File: src/rtl/irq_ctl.sv
// rtl/irq_ctl.sv - 8-source memory-mapped interrupt controller for the 65C02 bus
//
// Purpose:
//   Synchronizes 8 asynchronous sources, latches them into a pending register
//   (per-bit edge or level detection), applies a mask and drives a registered
//   irq. Exposes an 8-byte register window at BASE with one-cycle read latency.
//
// Optional feature:
//   IRQ_VECTOR_EN - adds VLO/VHI registers (offsets 5/6) and claims reads of
//   $FFFE/$FFFF, returning VLO | (id << 2) and VHI respectively.
//
// Ports:
//   clk    in   1  clock
//   reset  in   1  synchronous, active-high reset
//   AB     in  16  CPU address bus
//   WE     in   1  CPU write enable
//   DO     in   8  CPU write data
//   DB     out  8  registered read data (cycle after address)
//   sel    out  1  registered; high when DB carries this block's data
//   src    in   8  asynchronous interrupt sources, bit 0 highest priority
//   irq    out  1  registered interrupt request

module irq_ctl #(
  parameter logic [15:0] BASE = 16'hD000
) (
  input  logic        clk,
  input  logic        reset,
  input  logic [15:0] AB,
  input  logic        WE,
  input  logic [7:0]  DO,
  output logic [7:0]  DB,
  output logic        sel,
  input  logic [7:0]  src,
  output logic        irq
);

  logic [7:0] s1_q, s2_q, s3_q;
  logic [7:0] pending_q, pending_d;
  logic [7:0] mask_q, mask_d;
  logic [7:0] edge_q, edge_d;
  logic [7:0] db_q, db_d;
  logic       sel_q, sel_d;
  logic       irq_q, irq_d;
`ifdef IRQ_VECTOR_EN
  logic [7:0] vlo_q, vlo_d;
  logic [7:0] vhi_q, vhi_d;
`endif

  logic       win, wr, rd;
  logic [7:0] masked, w1c, w1s, edge_set, rdata;
  logic       any;
  logic [2:0] id;

  always_comb begin
    win    = (AB[15:3] == BASE[15:3]);
    wr     = win & WE;
    rd     = win & ~WE;
    masked = pending_q & mask_q;
    any    = |masked;

    // Scan from the top so the lowest-numbered set bit is the last to win.
    id = 3'd0;
    for (int i = 7; i >= 0; i--) begin
      if (masked[i]) id = i[2:0];
    end

    w1c      = (wr && AB[2:0] == 3'd0) ? DO : 8'h00;
    w1s      = (wr && AB[2:0] == 3'd4) ? DO : 8'h00;
    edge_set = s2_q & ~s3_q;

    // Edge bits: sticky with W1C; set sources applied after the clear so a
    // same-cycle set wins. Level bits simply follow the synchronized source.
    pending_d = (edge_q & ((pending_q & ~w1c) | edge_set | w1s))
              | (~edge_q & s2_q);

    mask_d = (wr && AB[2:0] == 3'd1) ? DO : mask_q;
    edge_d = (wr && AB[2:0] == 3'd2) ? DO : edge_q;
`ifdef IRQ_VECTOR_EN
    vlo_d  = (wr && AB[2:0] == 3'd5) ? DO : vlo_q;
    vhi_d  = (wr && AB[2:0] == 3'd6) ? DO : vhi_q;
`endif

    irq_d = any;

    rdata = 8'h00;
    case (AB[2:0])
      3'd0:    rdata = masked;
      3'd1:    rdata = mask_q;
      3'd2:    rdata = edge_q;
      3'd3:    rdata = {any, 4'b0000, id};
`ifdef IRQ_VECTOR_EN
      3'd5:    rdata = vlo_q;
      3'd6:    rdata = vhi_q;
`endif
      default: rdata = 8'h00;
    endcase

    db_d  = 8'h00;
    sel_d = 1'b0;
    if (rd) begin
      db_d  = rdata;
      sel_d = 1'b1;
    end
`ifdef IRQ_VECTOR_EN
    // Vector fetch takes precedence in case the window overlaps $FFF8.
    if (!WE && AB == 16'hFFFE) begin
      db_d  = vlo_q | {3'b000, id, 2'b00};
      sel_d = 1'b1;
    end else if (!WE && AB == 16'hFFFF) begin
      db_d  = vhi_q;
      sel_d = 1'b1;
    end
`endif
  end

  always_ff @(posedge clk) begin
    if (reset) begin
      s1_q      <= 8'h00;
      s2_q      <= 8'h00;
      s3_q      <= 8'h00;
      pending_q <= 8'h00;
      mask_q    <= 8'h00;
      edge_q    <= 8'h00;
      db_q      <= 8'h00;
      sel_q     <= 1'b0;
      irq_q     <= 1'b0;
`ifdef IRQ_VECTOR_EN
      vlo_q     <= 8'h00;
      vhi_q     <= 8'h00;
`endif
    end else begin
      s1_q      <= src;
      s2_q      <= s1_q;
      s3_q      <= s2_q;
      pending_q <= pending_d;
      mask_q    <= mask_d;
      edge_q    <= edge_d;
      db_q      <= db_d;
      sel_q     <= sel_d;
      irq_q     <= irq_d;
`ifdef IRQ_VECTOR_EN
      vlo_q     <= vlo_d;
      vhi_q     <= vhi_d;
`endif
    end
  end

  assign DB  = db_q;
  assign sel = sel_q;
  assign irq = irq_q;

endmodule
File: config.mk
export PLATFORM = ihp-sg13g2
export DESIGN_NAME = irq_ctl
export DESIGN_NICKNAME = d
export VERILOG_FILES = /design/src/rtl/irq_ctl.sv
export SDC_FILE = /design/constraint.sdc
export NUM_CORES = 1
export LEC_CHECK = 0
export ABC_AREA = 1
export BUFFER_PORTS_ARGS = -buffer_cell sg13g2_buf_2
export CORE_MARGIN = 25
export CORE_UTILIZATION = 29
export CTS_CLUSTER_DIAMETER = 80
export DETAILED_ROUTE_END_ITERATION = 8
export GPL_ROUTABILITY_DRIVEN = 0
export HOLD_SLACK_MARGIN = 0.1
export PLACE_DENSITY = 0.53
export SLEW_MARGIN = 10
export SYNTH_ARGS = -nofsm -noshare
export SYNTH_HDL_FRONTEND = slang
export SYNTH_SLANG_ARGS = --single-unit
File: constraint.sdc
create_clock -name clk -period 1.4 [get_ports clk]
set_clock_uncertainty 0.2 [all_clocks]
set_input_delay 0.28 -clock clk [delete_from_list [all_inputs] [get_ports clk]]
set_output_delay 0.28 -clock clk [all_outputs]
set_load 0.05 [all_outputs]
==> flow_summary_export.csv, run 1 <==
group,metric,value,unit
outcome,status,"finished, violations left",
outcome,violations,"max-fanout violations",
grt,grt_util_all_layers,0.0429,
logic_synthesis,synth_cell_types,21,
logic_synthesis,yosys_warnings,1,
pwr,p_total,3.85,mW
timing,drv_fanout,1,
worst_setup_path,r2r-start,"s2_q[4]$_SDFF_PP0_",
worst_setup_path,regToRegEndpoint,"pending_q[4]$_SDFF_PP0_",
route,drt_wl_total,9940,um
logic_synthesis,syn-cell-area,5080,um2
clock_network,clkTransAtPathRegs,0.03,ns
placed_design,place_area,6000,um2
grt,first_global_vias,2674,
clock_network,numCtsBuffers,17,
timing,worstMarginPinSlew,0.221,ns
placed_design,hpwl,7630,um
clock_network,post-cts-setup-buffer-count,0,
worst_hold_path,hp-class,"flop to flop",
timing,fin_crit_sh,0.957,
logic_synthesis,seq_area_frac_synth,0.560,
floorplanning,die_width,182,um
timing,maxSlewHeadroom,0.912,
placed_design,place_inst,450,
logic_synthesis,synth_seq_cells,58,
logic_synthesis,syn_inst,331,
finish,final_cell_area,7130,um2
route,antenna_left,0,
finish,layout-drive-gt1-share,0.165,
clock_network,clk_latency,0.33,ns
floorplanning,taps,0,
worst_hold_path,min_to,"s3_q[0]$_SDFF_PP0_",
run,max_cap_violations,0,
logic_synthesis,synth_top_area_frac,0.560,
timing,finalSetupViolations,0,
worst_setup_path,crit_path_end_kind,"flop",
clock_network,htree_levels,4,
worst_setup_path,rr_worst_depth,5,
route,routed_via_density,4.73,
finish,syn2layout_area_growth,40.5,%
logic_synthesis,postSynthAreaPerCell,15.3,um2
worst_setup_path,rrSetupSlack,0.27,ns
worst_setup_path,critPathTopFamily,"buffers and inverters",
pwr,p_leak,644,nW
grt,antenna_found_initial,0,
grt,grt_pass1_wl,16000,um
grt,grt_start_max_net_pins,17,
worst_setup_path,crit_path_top_delay_cell,"dlygate4sd3_1",
worst_setup_path,timing.critical_path.cells,"dlygate4sd3_1 > buf_4 > inv_2 > nand3_1 > inv_2 > dlygate4sd3_1",
logic_synthesis,synth_area_leader_cell,"dfrbpq_1",
clock_network,clockBufferDepth,2,
logic_synthesis,synthTopCellsByArea,"dfrbpq_1, nor2_1, nand2_1, nor3_1, inv_1",
finish,fin_cells,516,
timing,max_freq,0.746,GHz
worst_hold_path,hp-start,"s2_q[0]$_SDFF_PP0_",
route,firstDrtPassIters,4,
timing,hold_viol,0,
timing,finalWorstPathRequiredPeriod,1.34,ns
worst_setup_path,path_buf_inv,5,
route,drc,0,
finish,nets,547,
worst_setup_path,crit_required,1.41,ns
placed_design,port_buffers,44,
floorplanning,start_util,0.300,
timing,grt_setup_unrepaired,"no",
route,initialDrtViolationCount,105,
worst_setup_path,path_class,"input pin to flop",
route,wl_per_cell,19.3,um
pwr,peakVddDrop,0.00749,V
worst_setup_path,critPathLaunchType,"input pin",
clock_network,root_buffer,"buf_4",
worst_setup_path,cp_max_fo,8,
floorplanning,rows,34,
grt,grt_overflow_total,0,
timing,slew_viol_final,0,
clock_network,cts.sinks,58,
floorplanning,die_h,182,um
pwr,power.density,540,nW/um2
worst_setup_path,cp_slowest_stage_delay,0.36,ns
floorplanning,core-area,16900,um2
finish,num_antenna_cells,0,
floorplanning,ioPinCount,45,
clock_network,cts_tree,"built",
timing,whs,0.103,ns
route,vias,2440,
floorplanning,dieArea,33200,um2
worst_hold_path,whs_path_depth,2,
worst_setup_path,crit_arrival,1.35,ns
finish,final.fill_count,1079,
## how the worst max path moves through the flow
stage	endpoint	slack [ns]	startpoint	depth (start not counted)
detailed placement	mask_q[3]$_SDFFE_PP0P_	-0.04	AB[13]	9
global route	pending_q[5]$_SDFF_PP0_	0.009	AB[2]	8
CTS	pending_q[2]$_SDFF_PP0_	0.02	AB[2]	8
floorplan	mask_q[4]$_SDFFE_PP0P_	0.11	AB[7]	9
global placement	mask_q[3]$_SDFFE_PP0P_	-0.03	AB[7]	9
finish	sel$_SDFF_PP0_	0.06	reset	6
## layer usage
metal   GRT usage  vias to the layer above  routed length, um  share of wire
Metal4   0.000268                        0                 23         0.0023
Metal1          -                     1408                  -              -
Metal5          0                        -                  0              0
Metal3     0.0739                        6               4590           0.46
Metal2      0.100                     1026               5320           0.54
## power by group
group / switching (mW) / total [mW] / internal, mW
sequential: 0.00769 / 2.28 / 2.28
clock: 0.487 / 1.36 / 0.871
combinational: 0.0933 / 0.210 / 0.117
total: 0.588 / 3.85 / 3.26
## synthesized netlist by cell type
library cell / count
nor3_2: 2
nand3_1: 7
buf_4: 2
nor3_1: 23
buf_1: 6
o21ai_1: 18
inv_2: 4
nand2_2: 5
nand4_1: 8
inv_1: 35
nand2b_1: 8
a22oi_1: 6
dfrbpq_1: 58
a21oi_1: 15
nor2b_1: 19
nor2_1: 66
nand2_1: 41
nand2b_2: 1
nor2_2: 4
tiehi: 1
buf_8: 2
## worst register-to-register path: cells and delay by family, from the launching register on
kind                   cells  stage delay, ns
AO/OA/AOI/OAI              2            0.15
flip-flops                 1            0.19
buffers and inverters      2            0.43
AND/OR/NAND/NOR            1            0.05
## flip-flops by register name, summed over array words and instances (netlist names)
| signal | flops |
|---|---|
| irq | 1 |
| DB | 8 |
| s2_q | 8 |
| pending_q | 8 |
| sel | 1 |
| mask_q | 8 |
| s3_q | 8 |
| s1_q | 8 |
| edge_q | 8 |
## cells in the final DEF, fill, tap and decap left out, drive strengths merged
| master | instances |
|---|---|
| a22oi | 6 |
| dfrbpq | 58 |
| nor3 | 25 |
| nor2b | 19 |
| buf | 89 |
| nand2 | 46 |
| nor2 | 70 |
| inv | 45 |
| a21oi | 15 |
| nand2b | 9 |
| nand4 | 8 |
| dlygate4sd3 | 43 |
| o21ai | 18 |
| tiehi | 58 |
| nand3 | 7 |
## cell families (layout without fill, tap and decap cells)
| family | Yosys count | count (layout) | share of synthesized area |
|---|---|---|---|
| AO/OA/AOI/OAI | 39 | 39 | 0.0718 |
| flip-flops | 58 | 58 | 0.560 |
| AND/OR/NAND/NOR | 184 | 184 | 0.300 |
| buffers and inverters | 49 | 177 | 0.0668 |
| other | 1 | 58 | 0.00143 |
## repair_timing
item / 4_1_cts / 5_1_grt
hold buffers: 43 / 0
setup endpoints to repair: 0 / 11
endpoints found under the hold margin: 55 / 0
resized for setup: 0 / 2
## through the flow
step	utilization	worst slack [ns]	TNS, ns
after global placement	0.355	-0.0338	-0.151
after CTS	0.422	0.0224	0
after global routing	0.422	0.00894	0
after detailed placement	0.355	-0.0398	-0.182
after floorplan	-	0.115	0
final	0.422	0.0601	0
## final cells by class
type / count / area (um2) / area share
tie: 58 / 421 / 0.0590
multi-input combinational: 223 / 1890 / 0.266
inverter: 39 / 220 / 0.0308
timing repair buffer: 115 / 1330 / 0.187
clock buffer: 17 / 392 / 0.0549
clock inverter: 6 / 32.7 / 0.00458
sequential: 58 / 2840 / 0.398
Note: power is estimated with default switching activity, not from simulation.
==> inputs of run 2 (changes only) <==
--- a/config.mk
+++ b/config.mk
@@ -13,8 +13,8 @@
 export DETAILED_ROUTE_END_ITERATION = 8
 export GPL_ROUTABILITY_DRIVEN = 0
 export HOLD_SLACK_MARGIN = 0.1
-export PLACE_DENSITY = 0.53
-export SLEW_MARGIN = 10
+export PLACE_DENSITY = 0.45
+export SLEW_MARGIN = 20
 export SYNTH_ARGS = -nofsm -noshare
 export SYNTH_HDL_FRONTEND = slang
 export SYNTH_SLANG_ARGS = --single-unit
==> run 2 against run 1 <==
The flow still finishes with violations (max-fanout violations). Via count rose by 0.33%. Critical path depth increased by 2. Power grew 0.21%. Sequential share of layout area decreased by 0.21 points. Clock power about the same. First-iteration DRC count decreased by 22%. Cell count increased by 0.78%. Sequential power about the same. Worst hold slack worse by 0.0060 ns. Critical endpoint is now pending_q[4]$_SDFF_PP0_.
==> flow_summary_export.csv, run 2 (synthesized netlist as in run 1, its figures left out) <==
group,metric,value,unit
route,routed_via_density,4.71,
run,max_cap_violations,0,
worst_setup_path,crit_path_end_kind,"flop",
floorplanning,dieArea,33200,um2
pwr,power.density,538,nW/um2
grt,grt_overflow_total,0,
floorplanning,ioPinCount,45,
floorplanning,rows,34,
pwr,p_leak,642,nW
pwr,power_switching,0.596,mW
pwr,p_total,3.86,mW
clock_network,clk_latency,0.33,ns
finish,layout-drive-gt1-share,0.165,
outcome,violations,"max-fanout violations",
route,initialDrtViolationCount,82,
worst_setup_path,critPathMostFrequentCell,"nor2_2",
floorplanning,die_h,182,um
worst_hold_path,whs_path_depth,2,
floorplanning,taps,0,
placed_design,hpwl,7620,um
pwr,netSwitchingFraction,0.154,
floorplanning,core-area,16900,um2
timing,fin_crit_sh,0.954,
finish,nets,551,
clock_network,cts_tree,"built",
grt,antenna_found_initial,0,
route,drc,0,
route,drt_wl_total,10100,um
pwr,combPwrFrac,0.054,
worst_setup_path,crit_path_top_delay_cell,"dlygate4sd3_1",
worst_setup_path,timing.critical_path.cells,"dlygate4sd3_1 > buf_2 > nor2_2 > inv_2 > nor2_2 > nand4_1 > nand2_1 > a21oi_1",
grt,first_global_vias,2534,
worst_setup_path,cp_slowest_stage_delay,0.37,ns
timing,finalSetupViolations,0,
route,firstDrtPassIters,4,
placed_design,place_ws,-0.0570,ns
clock_network,root_buffer,"buf_4",
worst_setup_path,crit_arrival,1.34,ns
grt,grt_pass1_wl,15900,um
timing,finalWorstPathRequiredPeriod,1.34,ns
floorplanning,start_util,0.300,
worst_setup_path,cp_max_fo,8,
placed_design,place_inst,453,
worst_setup_path,rrSetupSlack,0.27,ns
route,wl_per_cell,19.4,um
worst_hold_path,min_to,"s3_q[0]$_SDFF_PP0_",
timing,max_freq,0.748,GHz
clock_network,clkTransAtPathRegs,0.03,ns
finish,fin_cells,520,
finish,mostFrequentLayoutCell,"nor2_1",
pwr,seq_power_share,0.591,
placed_design,port_buffers,44,
clock_network,numCtsBuffers,17,
timing,slew_viol_final,0,
route,antenna_left,0,
worst_hold_path,hp-start,"s2_q[0]$_SDFF_PP0_",
finish,syn2layout_area_growth,41.2,%
worst_hold_path,hp-class,"flop to flop",
grt,grt_util_all_layers,0.0431,
worst_setup_path,crit_required,1.41,ns
clock_network,clockBufferDepth,2,
timing,fin_setup_tns,0,ns
pwr,p_int,3.26,mW
finish,multi_input_comb_area,1900,um2
finish,seq_area,2840,um2
outcome,status,"finished, violations left",
timing,setup_ws,0.0639,ns
worst_setup_path,regToRegEndpoint,"pending_q[3]$_SDFF_PP0_",
route,vias,2448,
worst_setup_path,rr_worst_depth,5,
finish,final.fill_count,1075,
timing,worstMarginPinSlew,0.193,ns
floorplanning,die_width,182,um
timing,hold_viol,0,
clock_network,htree_levels,4,
pwr,p_clk_frac,0.354,
finish,num_antenna_cells,0,
grt,grt_start_max_net_pins,17,
finish,final_core_utilization,0.424,
timing,maxSlewHeadroom,0.923,
worst_setup_path,r2r-start,"s2_q[3]$_SDFF_PP0_",
clock_network,cts.sinks,58,
pwr,peakVddDrop,0.00498,V
worst_setup_path,critPathLaunchType,"input pin",
finish,final_cell_mix,"nor2_1, dfrbpq_1, tiehi",
timing,drv_fanout,1,
worst_setup_path,path_class,"input pin to flop",
==> run 2: cell types whose count changed in the layout (fill, tap and decap cells not counted), sizes merged <==
cell         change
buf              +6
dlygate4sd3      -2
==> run 2: repair_timing <==
item,4_1_cts,5_1_grt
gates resized for setup,0,3
setup buffers,0,3
hold buffers,41,0
setup endpoints to repair,0,15
endpoints found under the hold margin,56,0
==> run 2: final cells by class <==
type | instances | area share
Clock buffer | 17 | 0.0546
Clock inverter | 6 | 0.00455
Inverter | 39 | 0.0306
Multi-Input combinational cell | 223 | 0.265
Sequential cell | 58 | 0.396
Tie cell | 58 | 0.0587
Timing Repair Buffer | 119 | 0.190
==> run 2: worst max-delay path by stage <==
stage                start                      end  slack [ns]  depth (start not counted)
global placement     AB[3]         DB[0]$_SDFF_PP0_       -0.06                         11
floorplan            AB[7]   mask_q[4]$_SDFFE_PP0P_        0.11                          9
detailed placement  AB[13]   mask_q[1]$_SDFFE_PP0P_       -0.06                          9
finish               AB[2]  pending_q[4]$_SDFF_PP0_        0.06                          8
CTS                  AB[2]  pending_q[0]$_SDFF_PP0_        0.02                          8
global route         AB[1]   edge_q[0]$_SDFFE_PP0P_      -0.005                          8
==> run 2: power by group through the flow <==
stage / clock [mW] / combinational, mW / sequential, mW
2_1_floorplan: 0 / 0.0745 / 2.30
6_report: 1.37 / 0.210 / 2.28
5_1_grt: 1.49 / 0.233 / 2.28
3_5_place_dp: 0 / 0.141 / 2.31
3_3_place_gp: 0 / 0.141 / 2.31
4_1_cts: 1.41 / 0.206 / 2.28
==> run 2: through the flow <==
step                hold slack [ns]  cell area [um2]
floorplan                    0.0464             5490
global placement             0.0476             6040
detailed placement           0.0478             6040
CTS                           0.106             7130
global route                  0.126             7170
finish                       0.0972             7170
==> run 2: worst max-delay path, delay by kind of cell <==
family | cells | cell delay (ns)
simple gates | 4 | 0.48
compound gates | 1 | 0.06
buf+inv | 3 | 0.53
==> run 2: metal layers <==
layer,GRT usage,vias up,wire length (um)
Metal1,-,1408,-
Metal2,0.0981,1026,5250
Metal3,0.0763,14,4810
Metal4,0,0,42
Metal5,0,-,0
==> inputs of run 3 (changes only) <==
--- a/config.mk
+++ b/config.mk
@@ -6,14 +6,14 @@
 export NUM_CORES = 1
 export LEC_CHECK = 0
 export ABC_AREA = 1
-export BUFFER_PORTS_ARGS = -buffer_cell sg13g2_buf_2
 export CORE_MARGIN = 25
 export CORE_UTILIZATION = 29
 export CTS_CLUSTER_DIAMETER = 80
 export DETAILED_ROUTE_END_ITERATION = 8
+export DONT_BUFFER_PORTS = 1
 export GPL_ROUTABILITY_DRIVEN = 0
 export HOLD_SLACK_MARGIN = 0.1
-export PLACE_DENSITY = 0.45
+export PLACE_DENSITY = 0.42
 export SLEW_MARGIN = 20
 export SYNTH_ARGS = -nofsm -noshare
 export SYNTH_HDL_FRONTEND = slang
==> run 3 against run 2 <==
The flow finishes with violations (negative hold slack, max-fanout violations). Worst hold slack worse by 0.15 ns. Sequential power about the same. Clock power about the same. Largest cell class unchanged.
==> flow_summary_export.csv, run 3 (synthesized netlist as in run 1, its figures left out) <==
group,metric,value,unit
worst_setup_path,cp_max_fo,7,
worst_setup_path,cp_slowest_stage_delay,0.39,ns
floorplanning,core-area,16900,um2
floorplanning,dieArea,33200,um2
floorplanning,die_width,182,um
floorplanning,taps,0,
placed_design,place_ws,0.00801,ns
floorplanning,die_h,182,um
route,metal2Wirelength,5180,um
timing,whs,-0.0569,ns
route,firstDrtPassIters,4,
timing,fin_crit_sh,0.970,
timing,maxSlewHeadroom,0.913,
worst_setup_path,crit_arrival,1.36,ns
grt,antenna_found_initial,0,
timing,finalWorstPathRequiredPeriod,1.36,ns
outcome,status,"finished, violations left",
pwr,p_total,3.78,mW
worst_setup_path,path_class,"input pin to flop",
route,drc,0,
worst_setup_path,crit_path_top_delay_cell,"dlygate4sd3_1",
placed_design,hpwl,7230,um
grt,first_global_vias,2456,
clock_network,cts.sinks,58,
placed_design,port_buffers,0,
pwr,power.density,546,nW/um2
timing,slew_viol_final,0,
grt,grt_util_all_layers,0.0433,
worst_setup_path,crit_required,1.40,ns
clock_network,clk_latency,0.33,ns
floorplanning,ioPinCount,45,
grt,grt_start_max_net_pins,23,
finish,nets,510,
route,antenna_left,0,
clock_network,root_buffer,"buf_4",
clock_network,clockBufferDepth,2,
timing,finalSetupViolations,0,
timing,setup_ws,0.0419,ns
grt,grt_overflow_total,0,
timing,worstMarginPinSlew,0.219,ns
floorplanning,rows,34,
route,drt_wl_total,10000,um
finish,final_cell_mix,"nor2_1, dfrbpq_1, tiehi",
worst_setup_path,timing.critical_path.cells,"nand2_2 > inv_1 > nand3_1 > buf_1 > nor3_2 > buf_1 > nand2_2 > inv_4 > nor2_1 > dlygate4sd3_1 > nor3_1",
route,metal3_length,4680,um
outcome,violations,"negative hold slack, max-fanout violations",
worst_setup_path,critPathLaunchType,"input pin",
clock_network,numCtsBuffers,17,
pwr,peakVddDrop,0.00713,V
route,vias,2329,
finish,mostFrequentLayoutCell,"nor2_1",
timing,drv_fanout,1,
worst_hold_path,hp-class,"input pin to flop",
floorplanning,start_util,0.300,
pwr,p_leak,658,nW
route,routed_via_density,4.86,
finish,syn2layout_area_growth,36.3,%
route,route.metal4.wl,179,um
worst_setup_path,crit_path_end_kind,"flop",
route,wl_per_cell,21.0,um
clock_network,cts_tree,"built",
clock_network,htree_levels,4,
timing,hold_viol,8,
timing,max_freq,0.736,GHz
route,initialDrtViolationCount,65,
finish,num_antenna_cells,0,
clock_network,clkTransAtPathRegs,0.03,ns
finish,layout-drive-gt1-share,0.0960,
run,max_cap_violations,0,
grt,grt_pass1_wl,15700,um
run 3: changes by cell type in the layout (fill, tap and decap cells not counted), moves of 2 or more:
| cell | change |
|---|---|
| buf_1 | -8 |
| buf_2 | -43 |
| buf_4 | -2 |
| dlygate4sd2_1 | +3 |
| dlygate4sd3_1 | +8 |
| nor3_1 | -2 |
| nor3_2 | +2 |
run 3: worst paths after layout:
kind,startpoint,endpoint,slack (ns),cells after the start
worst max-delay path,AB[12],edge_q[6]$_SDFFE_PP0P_,0.04,11
worst min-delay path,AB[2],DB[7]$_SDFF_PP0_,-0.06,2
worst max register to register,s2_q[4]$_SDFF_PP0_,pending_q[4]$_SDFF_PP0_,0.26,5
worst min register to register,s2_q[0]$_SDFF_PP0_,s3_q[0]$_SDFF_PP0_,0.09,2
run 3: area by class of cell:
cell class	instances	area, um2
Clock buffer	17	392
Sequential cell	58	2840
Fill cell	1073	9980
Timing Repair Buffer	78	1090
Multi-Input combinational cell	223	1930
Clock inverter	6	32.7
Inverter	39	223
Tie cell	58	421
run 3: power breakdown:
part / switching [mW] / internal [mW] / total [mW]
registers: 0.00769 / 2.28 / 2.28
logic: 0.0693 / 0.0758 / 0.145
clock network: 0.478 / 0.871 / 1.35
total: 0.555 / 3.22 / 3.78
run 3: critical path: cells and delay by family:
kind / cells / cell delay (ns)
and+or+nand+nor: 6 / 0.40
buffers and inverters: 5 / 0.68
run 3: through the flow:
stage / cells / hold WS (ns) / TNS, ns / area, um2 / util
6_report: 479 / -0.0569 / 0 / 6920 / 0.409
4_1_cts: 467 / -0.0691 / 0 / 6780 / 0.401
2_1_floorplan: 388 / 0.0464 / 0 / 5490 / -
3_5_place_dp: 391 / 0.0462 / 0 / 5490 / 0.325
3_3_place_gp: 391 / 0.0455 / 0 / 5490 / 0.325
5_1_grt: 479 / -0.0619 / -0.0832 / 6920 / 0.409
run 3: layer usage:
layer / vias to the layer above / track usage / part of all wire
Metal4: 0 / 0 / 0.018
Metal1: 1339 / - / -
Metal3: 28 / 0.0746 / 0.47
Metal2: 962 / 0.101 / 0.52
Metal5: - / 0 / 0
run 3: what timing repair did:
action,CTS,global route
hold endpoints to repair,58,12
gates resized for setup,0,16
setup buffers,0,11
hold buffers,53,4
endpoints found under the setup margin,0,24
